<file path="src/rtl/csr_if.sv">
// CSR access channel between the pipeline (master) and the CSR file (slave):
// a one-cycle request and its registered response one cycle later.
interface csr_if;
    logic        csr_req;
    logic [1:0]  csr_op;
    logic [11:0] csr_addr;
    logic [31:0] csr_wdata;
    logic        csr_src_zero;
    logic        csr_ack;
    logic [31:0] csr_rdata;
    logic        csr_illegal;

    modport master (
        output csr_req,
        output csr_op,
        output csr_addr,
        output csr_wdata,
        output csr_src_zero,
        input  csr_ack,
        input  csr_rdata,
        input  csr_illegal
    );

    modport slave (
        input  csr_req,
        input  csr_op,
        input  csr_addr,
        input  csr_wdata,
        input  csr_src_zero,
        output csr_ack,
        output csr_rdata,
        output csr_illegal
    );
endinterface

</file>
<file path="src/rtl/csr_file.sv">
// Machine-mode CSR file for an RV32IMF hart: latched CSR access with registered
// response, 64-bit cycle/instret counters, FP status and trap/MRET bookkeeping.
module csr_file #(
    parameter logic [31:0] HARTID   = 32'h0000_0000,
    parameter logic [31:0] MISA_VAL = 32'h4000_1120
) (
    input  logic        clk,
    input  logic        rst,
    csr_if.slave        bus,
    input  logic        instr_retire,
    input  logic        fpu_flags_valid,
    input  logic [4:0]  fpu_flags,
    output logic [2:0]  frm,
    input  logic        trap_req,
    input  logic [31:0] trap_pc,
    input  logic [31:0] trap_cause,
    input  logic        mret,
    output logic [31:0] trap_vector,
    output logic [31:0] epc,
    output logic        mie
);

    localparam logic [11:0] A_FFLAGS    = 12'h001;
    localparam logic [11:0] A_FRM       = 12'h002;
    localparam logic [11:0] A_FCSR      = 12'h003;
    localparam logic [11:0] A_MSTATUS   = 12'h300;
    localparam logic [11:0] A_MISA      = 12'h301;
    localparam logic [11:0] A_MTVEC     = 12'h305;
    localparam logic [11:0] A_MSCRATCH  = 12'h340;
    localparam logic [11:0] A_MEPC      = 12'h341;
    localparam logic [11:0] A_MCAUSE    = 12'h342;
    localparam logic [11:0] A_MCYCLE    = 12'hB00;
    localparam logic [11:0] A_MINSTRET  = 12'hB02;
    localparam logic [11:0] A_MCYCLEH   = 12'hB80;
    localparam logic [11:0] A_MINSTRETH = 12'hB82;
    localparam logic [11:0] A_CYCLE     = 12'hC00;
    localparam logic [11:0] A_INSTRET   = 12'hC02;
    localparam logic [11:0] A_CYCLEH    = 12'hC80;
    localparam logic [11:0] A_INSTRETH  = 12'hC82;
    localparam logic [11:0] A_MHARTID   = 12'hF14;

    localparam logic [1:0] OP_READ = 2'b00;
    localparam logic [1:0] OP_RW   = 2'b01;
    localparam logic [1:0] OP_RS   = 2'b10;
    localparam logic [1:0] OP_RC   = 2'b11;

    localparam logic [31:0] ALIGN4_MASK = 32'hFFFF_FFFC;

    function automatic logic [31:0] csr_modify(
        input logic [1:0]  op,
        input logic [31:0] old_val,
        input logic [31:0] wval
    );
        logic [31:0] res;
        case (op)
            OP_RW:   res = wval;
            OP_RS:   res = old_val | wval;
            OP_RC:   res = old_val & ~wval;
            default: res = old_val;
        endcase
        return res;
    endfunction

    logic        req_q, req_d;
    logic [1:0]  op_q, op_d;
    logic [11:0] addr_q, addr_d;
    logic [31:0] wdata_q, wdata_d;
    logic        src_zero_q, src_zero_d;

    logic [63:0] mcycle_q, mcycle_d;
    logic [63:0] minstret_q, minstret_d;
    logic [4:0]  fflags_q, fflags_d;
    logic [2:0]  frm_q, frm_d;
    logic        mie_q, mie_d;
    logic        mpie_q, mpie_d;
    logic [31:0] mtvec_q, mtvec_d;
    logic [31:0] mscratch_q, mscratch_d;
    logic [31:0] mepc_q, mepc_d;
    logic [31:0] mcause_q, mcause_d;

    logic        ack_q, ack_d;
    logic [31:0] rdata_q, rdata_d;
    logic        illegal_q, illegal_d;

    logic        hit_s;
    logic [31:0] old_s;
    logic [31:0] new_s;
    logic        wr_req_s;
    logic        illegal_s;
    logic        wr_s;

    // Read mux over the latched address; hit_s flags an implemented CSR.
    always_comb begin
        hit_s = 1'b1;
        old_s = 32'h0000_0000;
        case (addr_q)
            A_FFLAGS:                old_s = {27'h0, fflags_q};
            A_FRM:                   old_s = {29'h0, frm_q};
            A_FCSR:                  old_s = {24'h0, frm_q, fflags_q};
            A_MSTATUS:               old_s = {19'h0, 2'b11, 3'b000, mpie_q, 3'b000, mie_q, 3'b000};
            A_MISA:                  old_s = MISA_VAL;
            A_MTVEC:                 old_s = mtvec_q;
            A_MSCRATCH:              old_s = mscratch_q;
            A_MEPC:                  old_s = mepc_q;
            A_MCAUSE:                old_s = mcause_q;
            A_MCYCLE,   A_CYCLE:     old_s = mcycle_q[31:0];
            A_MCYCLEH,  A_CYCLEH:    old_s = mcycle_q[63:32];
            A_MINSTRET, A_INSTRET:   old_s = minstret_q[31:0];
            A_MINSTRETH, A_INSTRETH: old_s = minstret_q[63:32];
            A_MHARTID:               old_s = HARTID;
            default: begin
                hit_s = 1'b0;
                old_s = 32'h0000_0000;
            end
        endcase
    end

    // Access decode: RS/RC with a zero source are pure reads and may touch read-only space.
    always_comb begin
        wr_req_s = 1'b0;
        if (!req_q) begin
            wr_req_s = 1'b0;
        end else if (op_q == OP_RW) begin
            wr_req_s = 1'b1;
        end else if (op_q != OP_READ) begin
            wr_req_s = !src_zero_q;
        end else begin
            wr_req_s = 1'b0;
        end
        illegal_s = req_q && (!hit_s || (wr_req_s && (addr_q[11:10] == 2'b11)));
        wr_s      = wr_req_s && !illegal_s;
        new_s     = csr_modify(op_q, old_s, wdata_q);
    end

    // Request latch and response registers.
    always_comb begin
        req_d      = bus.csr_req;
        op_d       = bus.csr_op;
        addr_d     = bus.csr_addr;
        wdata_d    = bus.csr_wdata;
        src_zero_d = bus.csr_src_zero;
        ack_d      = req_q;
        illegal_d  = illegal_s;
        if (req_q) begin
            rdata_d = illegal_s ? 32'h0000_0000 : old_s;
        end else begin
            rdata_d = rdata_q;
        end
    end

    // Counters: a written half wins over the increment and blocks the low-to-high carry.
    always_comb begin
        if (wr_s && (addr_q == A_MCYCLE)) begin
            mcycle_d = {mcycle_q[63:32], new_s};
        end else if (wr_s && (addr_q == A_MCYCLEH)) begin
            mcycle_d = {new_s, mcycle_q[31:0] + 32'h0000_0001};
        end else begin
            mcycle_d = mcycle_q + 64'h1;
        end

        if (wr_s && (addr_q == A_MINSTRET)) begin
            minstret_d = {minstret_q[63:32], new_s};
        end else if (wr_s && (addr_q == A_MINSTRETH)) begin
            minstret_d = {new_s, minstret_q[31:0] + {31'h0, instr_retire}};
        end else begin
            minstret_d = minstret_q + {63'h0, instr_retire};
        end
    end

    // FP status: CSR writes override the sticky accumulation of FPU flags.
    always_comb begin
        if (wr_s && ((addr_q == A_FFLAGS) || (addr_q == A_FCSR))) begin
            fflags_d = new_s[4:0];
        end else if (fpu_flags_valid) begin
            fflags_d = fflags_q | fpu_flags;
        end else begin
            fflags_d = fflags_q;
        end

        if (wr_s && (addr_q == A_FRM)) begin
            frm_d = new_s[2:0];
        end else if (wr_s && (addr_q == A_FCSR)) begin
            frm_d = new_s[7:5];
        end else begin
            frm_d = frm_q;
        end
    end

    // Trap state: trap beats MRET, and both drop any CSR write to mstatus/mepc/mcause.
    always_comb begin
        mie_d    = mie_q;
        mpie_d   = mpie_q;
        mepc_d   = mepc_q;
        mcause_d = mcause_q;
        if (trap_req) begin
            mepc_d   = trap_pc & ALIGN4_MASK;
            mcause_d = trap_cause;
            mpie_d   = mie_q;
            mie_d    = 1'b0;
        end else if (mret) begin
            mie_d  = mpie_q;
            mpie_d = 1'b1;
        end else if (wr_s) begin
            case (addr_q)
                A_MSTATUS: begin
                    mie_d  = new_s[3];
                    mpie_d = new_s[7];
                end
                A_MEPC:   mepc_d   = new_s & ALIGN4_MASK;
                A_MCAUSE: mcause_d = new_s;
                default:  mcause_d = mcause_q;
            endcase
        end else begin
            mie_d = mie_q;
        end

        if (wr_s && (addr_q == A_MTVEC)) begin
            mtvec_d = new_s & ALIGN4_MASK;
        end else begin
            mtvec_d = mtvec_q;
        end

        if (wr_s && (addr_q == A_MSCRATCH)) begin
            mscratch_d = new_s;
        end else begin
            mscratch_d = mscratch_q;
        end
    end

    // All state; reset also discards a request still in flight.
    always_ff @(posedge clk or posedge rst) begin
        if (rst) begin
            req_q      <= 1'b0;
            op_q       <= 2'b00;
            addr_q     <= 12'h000;
            wdata_q    <= 32'h0000_0000;
            src_zero_q <= 1'b0;
            mcycle_q   <= 64'h0;
            minstret_q <= 64'h0;
            fflags_q   <= 5'h00;
            frm_q      <= 3'h0;
            mie_q      <= 1'b0;
            mpie_q     <= 1'b0;
            mtvec_q    <= 32'h0000_0000;
            mscratch_q <= 32'h0000_0000;
            mepc_q     <= 32'h0000_0000;
            mcause_q   <= 32'h0000_0000;
            ack_q      <= 1'b0;
            rdata_q    <= 32'h0000_0000;
            illegal_q  <= 1'b0;
        end else begin
            req_q      <= req_d;
            op_q       <= op_d;
            addr_q     <= addr_d;
            wdata_q    <= wdata_d;
            src_zero_q <= src_zero_d;
            mcycle_q   <= mcycle_d;
            minstret_q <= minstret_d;
            fflags_q   <= fflags_d;
            frm_q      <= frm_d;
            mie_q      <= mie_d;
            mpie_q     <= mpie_d;
            mtvec_q    <= mtvec_d;
            mscratch_q <= mscratch_d;
            mepc_q     <= mepc_d;
            mcause_q   <= mcause_d;
            ack_q      <= ack_d;
            rdata_q    <= rdata_d;
            illegal_q  <= illegal_d;
        end
    end

    assign bus.csr_ack     = ack_q;
    assign bus.csr_rdata   = rdata_q;
    assign bus.csr_illegal = illegal_q;
    assign frm             = frm_q;
    assign trap_vector     = mtvec_q;
    assign epc             = mepc_q;
    assign mie             = mie_q;

endmodule

</file>
<file path="src/flat_wrapper.sv">
// flat-port wrapper written by rule: the top's interface ports become plain ports
module csr_file_flat 
#(
    parameter logic [31:0] HARTID   = 32'h0000_0000,
    parameter logic [31:0] MISA_VAL = 32'h4000_1120
)
  (clk, rst, instr_retire, fpu_flags_valid, fpu_flags, frm, trap_req, trap_pc, trap_cause, mret, trap_vector, epc, mie, bus_csr_req, bus_csr_op, bus_csr_addr, bus_csr_wdata, bus_csr_src_zero, bus_csr_ack, bus_csr_rdata, bus_csr_illegal);
  csr_if bus_i ();
  input  logic clk;
  input  logic rst;
  input  logic instr_retire;
  input  logic fpu_flags_valid;
  input  logic [4:0] fpu_flags;
  output logic [2:0] frm;
  input  logic trap_req;
  input  logic [31:0] trap_pc;
  input  logic [31:0] trap_cause;
  input  logic mret;
  output logic [31:0] trap_vector;
  output logic [31:0] epc;
  output logic mie;
  input wire logic [$bits(bus_i.csr_req)-1:0] bus_csr_req;
  input wire logic [$bits(bus_i.csr_op)-1:0] bus_csr_op;
  input wire logic [$bits(bus_i.csr_addr)-1:0] bus_csr_addr;
  input wire logic [$bits(bus_i.csr_wdata)-1:0] bus_csr_wdata;
  input wire logic [$bits(bus_i.csr_src_zero)-1:0] bus_csr_src_zero;
  output wire logic [$bits(bus_i.csr_ack)-1:0] bus_csr_ack;
  output wire logic [$bits(bus_i.csr_rdata)-1:0] bus_csr_rdata;
  output wire logic [$bits(bus_i.csr_illegal)-1:0] bus_csr_illegal;
  assign bus_i.csr_req = bus_csr_req;
  assign bus_i.csr_op = bus_csr_op;
  assign bus_i.csr_addr = bus_csr_addr;
  assign bus_i.csr_wdata = bus_csr_wdata;
  assign bus_i.csr_src_zero = bus_csr_src_zero;
  assign bus_csr_ack = bus_i.csr_ack;
  assign bus_csr_rdata = bus_i.csr_rdata;
  assign bus_csr_illegal = bus_i.csr_illegal;
  csr_file #(.HARTID(HARTID), .MISA_VAL(MISA_VAL)) u_core (.clk(clk), .rst(rst), .bus(bus_i), .instr_retire(instr_retire), .fpu_flags_valid(fpu_flags_valid), .fpu_flags(fpu_flags), .frm(frm), .trap_req(trap_req), .trap_pc(trap_pc), .trap_cause(trap_cause), .mret(mret), .trap_vector(trap_vector), .epc(epc), .mie(mie));
endmodule
</file>
<file path="config.mk">
export PLATFORM = asap7
export DESIGN_NAME = csr_file_flat
export DESIGN_NICKNAME = d
export VERILOG_FILES = /design/src/rtl/csr_if.sv /design/src/rtl/csr_file.sv /design/src/flat_wrapper.sv
export SDC_FILE = /design/constraint.sdc
export NUM_CORES = 1
export LEC_CHECK = 0
export ABC_AREA = 1
export ABC_CLOCK_PERIOD_IN_PS = 2300
export BUFFER_PORTS_ARGS = -buffer_cell BUFx2_ASAP7_75t_R
export CAP_MARGIN = 10
export CORE_UTILIZATION = 45
export CORNER = TC
export DETAILED_ROUTE_END_ITERATION = 12
export GPL_ROUTABILITY_DRIVEN = 1
export GPL_TIMING_DRIVEN = 1
export PLACE_DENSITY = 0.73
export SLEW_MARGIN = 10
export SYNTH_ARGS = -nofsm -noshare
export SYNTH_HDL_FRONTEND = slang
export SYNTH_SLANG_ARGS = --single-unit
</file>
<file path="constraint.sdc">
# times in ps, capacitances in fF
create_clock -name clk -period 2300 [get_ports clk]
set_clock_uncertainty 20 [all_clocks]
set_input_delay 230 -clock clk [delete_from_list [all_inputs] [get_ports clk]]
set_output_delay 230 -clock clk [all_outputs]
set_load 0.5 [all_outputs]
</file>
After elaboration in Yosys (flattened, before gate mapping)
Cells that the tools add are included. W data, S select, Z words.

Flip-flop bits (word level): 346. Bits of input ports: 123. Output and inout port bits: 102. Word-level logic and storage cells: 115.

$add $sub $neg: 4. Equality and inequality tests: 23. Mux-type cells: 31. Bitwise gates (word level): 4. Reduce and logical (&&, ||, !) cells: 33.

Operators with widths (number): $pmux W32 S13 (1); $mux W32 (11); $mux W64 (2); $eq A12 B12 Y1 const B (9); $pmux W32 S3 (1); $eq A12 B10 Y1 const B (6); $add A64 B1 Y64 (1); $add A64 B1 Y64 const B (1); $add A32 B1 Y32 (1); $add A32 B1 Y32 const B (1); $and A32 B32 Y32 (1); $not A32 Y32 (1); $or A32 B32 Y32 (1); $eq A12 B2 Y1 const B (2); $reduce_or A18 Y1 (1); $eq A12 B1 Y1 const B (1); $logic_and A1 B1 Y1 (12); $mux W1 (12); $reduce_bool A2 Y1 (6); $mux W5 (2); $reduce_or A2 Y1 (4); $eq A2 B2 Y1 const B (3); $mux W3 (2); $reduce_and A3 Y1 (2); 7 further kinds (11).

Longest topological paths before layout
Gate-level depths: netlist of run 1.

Depth in word-level cells: 12. Depth in mapped cells: 16.

Worst setup path before layout of run 1
No wires, ideal clock.

Path type: input to register. From: in instr_retire. To: reg u_core.minstret_q[47]. Setup time: 24.6 ps. Arrival time: 485.5 ps. Data required time: 2255.4 ps. Path slack: 1769.9 ps. Stages: 12. Path buffers: 0. Cells stage by stage: INVx1 -> NOR2x1 -> NAND2x1 -> NOR3x1 -> NAND3x1 -> NOR2x1 -> NAND2x1 -> NOR2x1 -> NAND2x1 -> OR2x2 -> AOI21x1 -> OAI21x1.

Cells in the longest elaborated chain, start to end: 2.

Ends and longest elaborated chain: from (decl) (RTL line flat_wrapper.sv:11) `input logic instr_retire;`; $add A64 B1 Y64 (RTL line csr_file.sv:166) `minstret_d = minstret_q + {63'h0, instr_retire};`; $mux W64 (RTL line csr_file.sv:163) `end else if (wr_s && (addr_q == A_MINSTRETH)) begin`; to (signal assigned) (RTL line csr_file.sv:258) `minstret_q <= minstret_d;`; to (decl) (RTL line csr_file.sv:71) `logic [63:0] minstret_q, minstret_d;`.

Every way passes these cells. A chain may end at the register's enable or synchronous reset.

Worst setup path after layout of run 1
From: reg u_core.addr_q[0]. To: reg u_core.mtvec_q[29] (netlist: u_core.trap_vector[29]).

Cells in the longest elaborated chain, start to end: 9. Elaborated cells between the ends (all ways): 34. Classes of those cells: eq/ne: 18; mux: 3; bitwise: 2; reduce/logical: 11.

Ends and longest elaborated chain: from (decl) (RTL line csr_file.sv:66) `logic [11:0] addr_q, addr_d;`; from (signal assigned) (RTL line csr_file.sv:254) `addr_q <= addr_d;`; $eq A12 B12 Y1 (tied with other cells) (RTL line csr_file.sv:96) `case (addr_q)`; $reduce_or A18 Y1 (no source line); $mux W1 (RTL line csr_file.sv:96); $logic_not A1 Y1 (RTL line csr_file.sv:130) `illegal_s = req_q && (!hit_s || (wr_req_s && (addr_q[11:10] == 2'b11)));`; $logic_or A1 B1 Y1 (RTL line csr_file.sv:130); $logic_and A1 B1 Y1 (RTL line csr_file.sv:130); $logic_not A1 Y1 (RTL line csr_file.sv:131) `wr_s = wr_req_s && !illegal_s;`; $logic_and A1 B1 Y1 (RTL line csr_file.sv:131); $logic_and A1 B1 Y1 (RTL line csr_file.sv:217) `if (wr_s && (addr_q == A_MTVEC)) begin`; to (signal assigned) (RTL line csr_file.sv:263) `mtvec_q <= mtvec_d;`; to (decl) (RTL line csr_file.sv:76) `logic [31:0] mtvec_q, mtvec_d;`.

Several ways; a longest one is shown, not always the timed one.

==> results of run 1 <==
## through the flow
stage,power (mW),std cells,instance area [um2]
6_report,0.351,3543,402
5_1_grt,0.359,3543,402
4_1_cts,0.350,3541,401
3_5_place_dp,0.213,3504,393
3_3_place_gp,0.213,3504,393
2_1_floorplan,0.199,3124,376
## sequential cells by signal (all words and copies together) (netlist names)
signal                  flops
u_core.mcause_q            32
u_core.mscratch_q          32
u_core.addr_q              12
u_core.mpie_q               1
u_core.bus.csr_ack          1
u_core.mie                  1
u_core.trap_vector         30
u_core.minstret_q          64
u_core.mcycle_q            64
u_core.op_q                 2
u_core.wdata_q             32
u_core.epc                 30
u_core.bus.csr_rdata       32
u_core.ack_d                1
u_core.src_zero_q           1
u_core.bus.csr_illegal      1
u_core.frm                  3
u_core.fflags_q             5
## final timing paths
path | slack, ps | endpoint | depth (start not counted) | startpoint
min reg2reg | 39 | u_core.bus.csr_rdata[8] | 1 | u_core.bus.csr_rdata[8]
max reg2reg | 1373 | u_core.trap_vector[29] | 13 | u_core.addr_q[0]
max | 1373 | u_core.trap_vector[29] | 13 | u_core.addr_q[0]
min | 39 | u_core.bus.csr_rdata[8] | 1 | u_core.bus.csr_rdata[8]
min in group asynchronous | 130 | u_core.wdata_q[19] | 2 | rst
max in group asynchronous | 1763 | u_core.minstret_q[3] | 5 | rst
## Yosys cell counts (9+ instances only)
| library cell | number | area share, % |
|---|---|---|
| OAI21x1 | 240 | 7.7 |
| AOI21x1 | 113 | 3.6 |
| INVx1 | 342 | 4.1 |
| AND3x1 | 88 | 2.1 |
| NAND3x1 | 57 | 2.5 |
| OAI22x1 | 37 | 1.5 |
| AO22x1 | 16 | 0.58 |
| BUFx2 | 93 | 1.9 |
| AO21x1 | 99 | 2.4 |
| AND4x1 | 23 | 0.65 |
| NAND2x1 | 458 | 11 |
| NOR2x1 | 423 | 10 |
| BUFx3 | 24 | 0.58 |
| OA21x2 | 70 | 2.0 |
| DFFASRHQNx1 | 344 | 36 |
| OR4x1 | 43 | 1.2 |
| XOR2x2 | 93 | 4.1 |
| AOI221x1 | 14 | 0.79 |
| NOR3x1 | 41 | 1.8 |
| AND2x2 | 88 | 2.1 |
| OR3x1 | 9 | 0.22 |
## area by class of cell
cell class              count  area, um2
clock inverters             5      0.554
tie cells                 348       15.2
flip-flops and latches    344        130
fillers                  4174        393
well taps                 261       7.61
multi-input cells        1965        206
inverters                 344       15.1
clock buffers              32       7.90
repair buffers            244       18.8
## critical path, stage by stage, from the launching register on
cell and delay (ps):
DFFASRHQNx1 94, NAND2x2 43, NOR2x2 27, NAND2x2 75, NOR2x1 121, NOR2x1 31
NAND2x1 15, NOR2x1 14, AOI21x1 33, NAND2x2 89, NOR2x1 149, BUFx3 88
NOR2x1 23, AO21x1 20
## where the power goes
group	total (mW)	switching [mW]	internal, mW
registers	0.141	0.0110	0.130
clock network	0.139	0.0670	0.0724
logic	0.0704	0.0452	0.0250
total	0.351	0.123	0.228
## metal layers
| layer | GRT usage, % | routed length (um) |
|---|---|---|
| M7 | 0 | 0 |
| M2 | 31.2 | 3490 |
| M6 | 0 | 0 |
| M5 | 2.72 | 349 |
| M3 | 28.6 | 5380 |
| M4 | 5.25 | 1690 |
## logic make-up after synthesis
| logic type | count (synthesis) |
|---|---|
| buffers and inverters | 467 |
| other | 2 |
| DFF | 344 |
| xor gates and xnor gates | 101 |
| and+or+nand+nor | 1257 |
| AOI/OAI and AO/OA | 607 |
==> metrics.md, run 1 <==
| Metric | Value |
|---|---|
| Status | `complete, no violations` |
| Final setup fails | `0` |
| PwrDens | `874 nW/um2` |
| Setup CP Type | `flip-flop to flip-flop` |
| Largest family of logic cells by synthesized area | `simple AND/OR/NAND/NOR gates` |
| GRT overflow | `0` |
| Most frequent cells in the layout | `NAND2x1 (458), NOR2x1 (423), DFFASRHQNx1 (344), TIEHIx1 (344), INVx1 (340)` |
| Boundary Pins | `225` |
| Ys flop type | `DFFASRHQNx1` |
| Core Region | `795 um2` |
| Crit end category | `flip-flop` |
| Fin nets | `3391` |
| CTS tree | `built` |
| PostCTS Resize Cnt | `0` |
| Static leakage | `291 nW` |
| Post-layout util | `50.5%` |
| Initial DRC Count | `587` |
| Initial Util | `45.5%` |
| Final worst setup slack | `1373 ps` |
| CTS Hold Buffers Added | `0` |
| Post-synthesis adder-cell area fraction | `0%` |
| DRT antenna net count | `0` |
| Clock Sinks | `344` |
| Final setup TNS | `0 ps` |
| XOR/XNOR Fraction of Synth Area | `4.48%` |
| Num CTS Buffers | `21` |
| Hpwl dp | `8.49 mm` |
| Final period util | `40.3%` |
| Netlist cell types | `38` |
| RSZ-0062 raised after global routing | `false` |
| Vias in the first global route | `23520` |
| Post-synth ARST share | `100%` |
| Crit start category | `flip-flop` |
| Worst Max-Slew Pin Slew | `264 ps` |
| Largest net degree at the start of global routing | `161` |
| Fmax | `1.08 GHz` |
| Final Hold Vio Count | `0` |
| Postcts setup bufs | `0` |
| GR Util All Layers | `13.9%` |
| Simple-gate area share of the yosys netlist | `33.1%` |
| Synthesis-stage register bit count | `344` |
| First-pass GRT wire length | `15.3 mm` |
| Pre-CTS setup slack | `1336 ps` |
| Synth Instances | `2778` |
| Share of layout cells above drive strength 1 | `17.2%` |
| CTS Root Cell | `BUFx8` |
| Die Wd | `30.3 um` |
| Worst Path Max Fanout | `41` |
| Slew headroom | `17.6%` |
| Most common cell after layout, fill and taps aside | `NAND2x1` |
| H-tree levels | `1` |
| N_diodes | `0` |
| DRT Pass-1 Iters | `4` |
| Wire per inst | `3.08 um` |
| Area of the die | `920 um2` |
| Chip Height | `30.3 um` |
| Worst skew pair latency | `98 ps` |
| Max-slew violations | `0` |
| Yosys warns | `1` |
| Vias | `27731` |
| Worst hold path class | `flip-flop to flip-flop` |
| Worst EP required | `2351 ps` |
| Compound-Gate Fraction of Synth Area | `19.4%` |
| Max_cap viols | `0` |
| Area of the mapped netlist | `361 um2` |
| Std-Cell Rows | `104` |
| DRC viols | `0` |
| P&R area growth vs syn | `11.2%` |
| Final wirelength | `10.9 mm` |
| Critical path data arrival time | `978 ps` |
| DR vias/cell | `7.83` |
| Final hold slack | `38.7 ps` |
| Mean area per synthesized cell | `0.130 um2` |
| CTS max path bufs | `3` |
| Register area share after synthesis | `36.1%` |
| RD Place Congestion | `0.639` |
| Min Tclk post-route | `927 ps` |
| PortBufs | `218` |
| Clock Pin Slew Worst Setup and Hold Paths | `20 ps` |
| VDD IR max | `0.544 mV` |
Power figures use the tool's default switching activity.
==> run 2, diff against run 1 <==
Settings changed: ABC_CLOCK_PERIOD_IN_PS 2300 to 960.
Clock period 2300 ps to 960 ps, I/O delays scaled along.
==> metrics.md, run 2 (synthesis results as in run 1) <==
| Metric | Value |
|---|---|
| Placed Area | `393 um2` |
| N_diodes | `0` |
| Area of the multi-input gates | `206 um2` |
| Crit end category | `flip-flop` |
| R2R cell count | `15` |
| DR vias/cell | `7.69` |
| Largest net degree at the start of global routing | `113` |
| Total power | `845 uW` |
| Fin nets | `3491` |
| Clk pwr share | `39.3%` |
| Boundary Pins | `225` |
| NetSw | `302 uW` |
| DRT Pass-1 Iters | `6` |
| RD Place Congestion | `0.649` |
| Power share of the combinational group | `20.7%` |
| CTS max path bufs | `3` |
| Placed Cells | `3508` |
| PostCTS Resize Cnt | `0` |
| Reg2reg setup slack | `173 ps` |
| VDD IR max | `1.26 mV` |
| Most frequent cells in the layout | `NAND2x1 (458), NOR2x1 (423), DFFASRHQNx1 (344), TIEHIx1 (344), INVx1 (340)` |
| Setup CP Type | `flip-flop to flip-flop` |
| Worst Max-Slew Pin Slew | `272 ps` |
| Most common cell after layout, fill and taps aside | `NAND2x1` |
| RSZ-0062 raised after global routing | `false` |
| Die Wd | `30.3 um` |
| Flop pwr share | `40.0%` |
| PortBufs | `218` |
| Final worst setup slack | `173 ps` |
| Final setup fails | `0` |
| Core Region | `795 um2` |
| Final setup TNS | `0 ps` |
| CP peak stage delay | `93 ps` |
| DRC viols | `0` |
| Worst skew pair latency | `98 ps` |
| Chip Height | `30.3 um` |
| Fmax | `1.27 GHz` |
| First-pass GRT wire length | `15.5 mm` |
| Clock Pin Slew Worst Setup and Hold Paths | `18 ps` |
| CTS Root Cell | `BUFx8` |
| Max-slew violations | `0` |
| Worst EP required | `1015 ps` |
| Worst hold path class | `input pin to asynchronous set/reset pin` |
| DRT antenna net count | `0` |
| CP max stage cell | `DFFASRHQNx1` |
| Non-Filler Instances | `3644` |
| Std-Cell Rows | `104` |
| WP buf/inv | `3` |
| GR Util All Layers | `14.0%` |
| Vias | `28005` |
| CTS tree | `built` |
| Initial DRC Count | `667` |
| FF+latch area | `130 um2` |
| Final period util | `81.9%` |
| GRT overflow | `0` |
| Final wirelength | `11.0 mm` |
| Reg-to-Reg End | `u_core.mscratch_q[24]` |
| Max_cap viols | `0` |
| Clock Sinks | `344` |
| Sw Ratio | `35.7%` |
| Num CTS Buffers | `21` |
| Reg-to-Reg Start | `u_core.addr_q[0]` |
| Min Tclk post-route | `787 ps` |
| Crit start category | `flip-flop` |
| Static leakage | `299 nW` |
| PwrDens | `2060 nW/um2` |
| P&R area growth vs syn | `13.3%` |
| Int Pwr | `543 uW` |
| Most common cell type on the critical path | `NOR2x1` |
| Area of the die | `920 um2` |
| Design Area, Final | `409 um2` |
| Status | `complete, no violations` |
| CP delay by family, top | `simple AND/OR/NAND/NOR gates` |
| Slew headroom | `14.9%` |
| Share of layout cells above drive strength 1 | `19.7%` |
| Pre-CTS setup slack | `213 ps` |
| Fill cell count | `4168` |
| Worst Path Max Fanout | `46` |
| CP Cell Sequence | `NAND2x2 > NOR2x2 > NAND2x2 > NOR2x1 > BUFx3 > NOR2x1 > NAND2x1 > NOR2x1 > AOI21x1 > NAND2x2 > BUFx3 > NOR2x1 > BUFx3 > NOR2x1 > AO21x1` |
| Critical path data arrival time | `841 ps` |
| H-tree levels | `1` |
| Vias in the first global route | `24133` |
| Wire per inst | `3.01 um` |
| Final Hold Vio Count | `0` |
| Regs by FF count | `u_core.mcycle_q: 64 flops, u_core.minstret_q: 64 flops` |
| Hpwl dp | `8.48 mm` |
| Initial Util | `45.5%` |
==> run 2: cell count changes in the layout (fill, tap and decap cells not counted) <==
cell and delta:
INVx4 +2, BUFx2 +94, BUFx10 +1, INVx6 -1, BUFx6f +4, INVx3 +3, INVx5 +1, CKINVDCx6p67 +1
BUFx3 -2, BUFx8 -2
==> run 2: timing repair <==
action / CTS / global route
hold buffers: 97 / 0
hold endpoints to repair: 52 / 0
setup buffers: 0 / 0
==> run 2: power by group through the flow <==
stage,Sequential (mW),Clock [mW],Combinational [mW]
floorplan,0.341,0,0.133
global route,0.339,0.343,0.183
global placement,0.345,0,0.165
detailed placement,0.345,0,0.166
finish,0.338,0.332,0.175
CTS,0.338,0.331,0.173
==> run 2: area by class of cell <==
type,count,share of cell area (%)
Multi-Input combinational cell,1965,50.3
Sequential cell,344,31.9
Timing Repair Buffer,344,6.46
Tie cell,348,3.72
Inverter,344,3.71
Tap cell,261,1.86
Clock buffer,27,1.79
Clock inverter,11,0.299
==> run 2: worst max-delay path by stage <==
stage / from / end / slack (ps) / cells after the start
floorplan: rst / u_core.ack_d / 374 / 1
global placement: u_core.addr_q[0] / u_core.mscratch_q[23] / 214 / 15
detailed placement: u_core.addr_q[0] / u_core.trap_vector[21] / 213 / 15
CTS: u_core.addr_q[0] / u_core.mscratch_q[21] / 199 / 15
global route: u_core.addr_q[0] / u_core.trap_vector[29] / 158 / 15
finish: u_core.addr_q[0] / u_core.mscratch_q[24] / 173 / 15
==> run 2: per-stage QoR <==
stage                     util (%)  hold WS (ps)
after global placement        49.5          37.6
after floorplan                  -          35.4
after global routing          51.5          7.41
final                         51.5          7.19
after detailed placement      49.5          38.0
after CTS                     51.5          7.70
==> run 2: worst min-delay path: stages <==
cell and delay [ps]:
BUFx2 15, BUFx2 23, INVx8 28
==> run 2: routing by layer <==
layer	up-vias	wire length, um	GRT usage [%]
M1	9766	-	-
M5	2	356	2.72
M2	15555	3550	32.0
M6	2	4	0.0539
M3	2436	5390	28.7
M4	244	1670	4.68
M7	-	0	0
==> run 3, diff against run 2 <==
Settings changed: ABC_AREA 1 to 0, ABC_CLOCK_PERIOD_IN_PS 960 to 730.
Clock period 960 ps to 730 ps, I/O delays scaled along.
==> metrics.md, run 3 <==
| Metric | Value |
|---|---|
| Core Region | `675 um2` |
| Ys flop type | `DFFASRHQNx1` |
| Area of the die | `787 um2` |
| Worst hold path class | `input pin to flip-flop` |
| Pre-CTS setup slack | `127 ps` |
| Worst setup path endpoint | `u_core.epc[19]` |
| WP buf/inv | `1` |
| Crit. Startpoint | `u_core.addr_q[0]` |
| CTS tree | `built` |
| CP peak stage delay | `116 ps` |
| Reg-to-Reg End | `u_core.epc[19]` |
| Post-layout util | `53.2%` |
| Total power | `981 uW` |
| Final worst setup slack | `101 ps` |
| Fmax | `1.59 GHz` |
| Hpwl dp | `7.36 mm` |
| GRT overflow | `0` |
| Largest net degree at the start of global routing | `147` |
| P&R area growth vs syn | `17.5%` |
| Static leakage | `277 nW` |
| Final wirelength | `10.2 mm` |
| N_diodes | `0` |
| First-pass GRT wire length | `14.5 mm` |
| Register area share after synthesis | `42.7%` |
| PostCTS Resize Cnt | `0` |
| Vias in the first global route | `23150` |
| Postcts setup bufs | `0` |
| CTS Root Cell | `BUFx8` |
| H-tree levels | `1` |
| Worst EP required | `782 ps` |
| Std-Cell Rows | `96` |
| DRT antenna net count | `0` |
| Post-synth ARST share | `100%` |
| DRT Pass-1 Iters | `7` |
| CTS max path bufs | `3` |
| CP Depth | `7` |
| Max-slew violations | `0` |
| Synth Instances | `2172` |
| CP Cell Sequence | `INVx1 > AND4x1 > AND2x4 > OR5x1 > OA21x2 > AND3x1 > AO222x2` |
| Num CTS Buffers | `20` |
| Vias | `27513` |
| Yosys warns | `1` |
| RD Place Congestion | `0.665` |
| Die Wd | `28.1 um` |
| Final setup TNS | `0 ps` |
| Area contributors post-synth | `DFFASRHQNx1 (43%), AO21x1 (6.6%), OR3x1 (4.3%)` |
| Max_cap viols | `0` |
| Status | `complete, no violations` |
| Initial Util | `45.3%` |
| CP max stage cell | `AND3x1` |
| Worst skew pair latency | `97 ps` |
| Boundary Pins | `225` |
| Reg-to-Reg Start | `u_core.addr_q[0]` |
| Setup CP Type | `flip-flop to flip-flop` |
| Synthesis-stage register bit count | `344` |
| Crit start category | `flip-flop` |
| Final hold slack | `3.73 ps` |
| Yosys top cell area share | `42.7%` |
| Fin nets | `2961` |
| Most frequent cells in the layout | `BUFx2 (434), DFFASRHQNx1 (344), TIEHIx1 (344)` |
| Count leader, synth | `DFFASRHQNx1` |
| Slew headroom | `8.10%` |
| Worst Max-Slew Pin Slew | `294 ps` |
| DR vias/cell | `8.90` |
| PwrDens | `2730 nW/um2` |
| Worst Path Max Fanout | `36` |
| DRC viols | `0` |
| GR Util All Layers | `14.8%` |
| Chip Height | `28.1 um` |
| Final period util | `86.2%` |
| Critical path data arrival time | `681 ps` |
| Synth area leader | `DFFASRHQNx1` |
| Regs by FF count | `u_core.mcycle_q: 64 flops, u_core.minstret_q: 64 flops` |
| Final Hold Vio Count | `0` |
| Clock Pin Slew Worst Setup and Hold Paths | `18 ps` |
| Min Tclk post-route | `629 ps` |
| Crit end category | `flip-flop` |
| Reg2reg setup slack | `101 ps` |
| VDD IR max | `1.78 mV` |
| Initial DRC Count | `950` |
| Wire per inst | `3.29 um` |
| PortBufs | `218` |
| Mean area per synthesized cell | `0.141 um2` |
| Area of the mapped netlist | `306 um2` |
| Most common cell after layout, fill and taps aside | `BUFx2` |
| Netlist cell types | `43` |
| Clock Sinks | `344` |
| R2R cell count | `7` |
| CP delay by family, top | `simple AND/OR/NAND/NOR gates` |
| Most common library cells after synthesis | `DFFASRHQNx1 (344), AO21x1 (231), INVx1 (203)` |
| RSZ-0062 raised after global routing | `false` |
| Final setup fails | `0` |
| Share of layout cells above drive strength 1 | `32.2%` |
[run 3: worst min path at each step]
stage	start	to	slack [ps]	cells after the start
after floorplan	u_core.bus.csr_rdata[30]	u_core.bus.csr_rdata[30]	34	1
after global placement	u_core.bus.csr_rdata[27]	u_core.bus.csr_rdata[27]	36	1
after detailed placement	u_core.bus.csr_rdata[18]	u_core.bus.csr_rdata[18]	37	1
after CTS	trap_pc[18]	u_core.epc[18]	0.1	3
after global routing	trap_pc[27]	u_core.epc[27]	0.5	3
final	trap_pc[27]	u_core.epc[27]	4	3
[run 3: kinds of logic after synthesis]
family | Yosys count | synth area share [%]
AO/OA/AOI/OAI | 730 | 27.2
other | 2 | 0.0286
buffers and inverters | 379 | 7.21
XOR/XNOR | 36 | 1.89
flip-flops | 344 | 42.7
AND/OR/NAND/NOR | 681 | 21.0
[run 3: layer usage]
metal  routed length, um  part of all wire, %  global-route usage, %
M5                   363                  3.6                   3.32
M2                  2970                   29                   33.5
M7                     0                    0                      0
M4                  2010                   20                   6.87
M6                     6                0.059                      0
M3                  4840                   47                   29.3
[run 3: final cells by class]
class                   count  area (um2)
clock inverters            14        1.97
repair buffers            474        36.0
multi-input cells        1447         153
clock buffers              22        6.25
well taps                 241        7.03
flip-flops and latches    344         130
fillers                  3198         316
tie cells                 348        15.2
inverters                 203        8.98
[run 3: through the flow]
step | area, um2 | cells
2_1_floorplan | 321 | 2518
3_3_place_gp | 335 | 2841
3_5_place_dp | 335 | 2841
4_1_cts | 358 | 3091
5_1_grt | 359 | 3093
6_report | 359 | 3093
[run 3: worst reg2reg max path, delay by kind of cell, from the launching register on]
family	cells	stage delay, ps
simple gates	4	279
compound gates	2	138
flops	1	103
buf+inv	1	64
[run 3: where the power goes]
group          internal, mW  switching (mW)  total, mW
registers             0.384          0.0229      0.407
clock network         0.192           0.217      0.409
logic                0.0726          0.0928      0.166
[run 3: timing repair]
action / 4_1_cts / 5_1_grt
hold endpoints to repair: 191 / 1
setup endpoints to repair: 0 / 0
hold buffers: 214 / 1
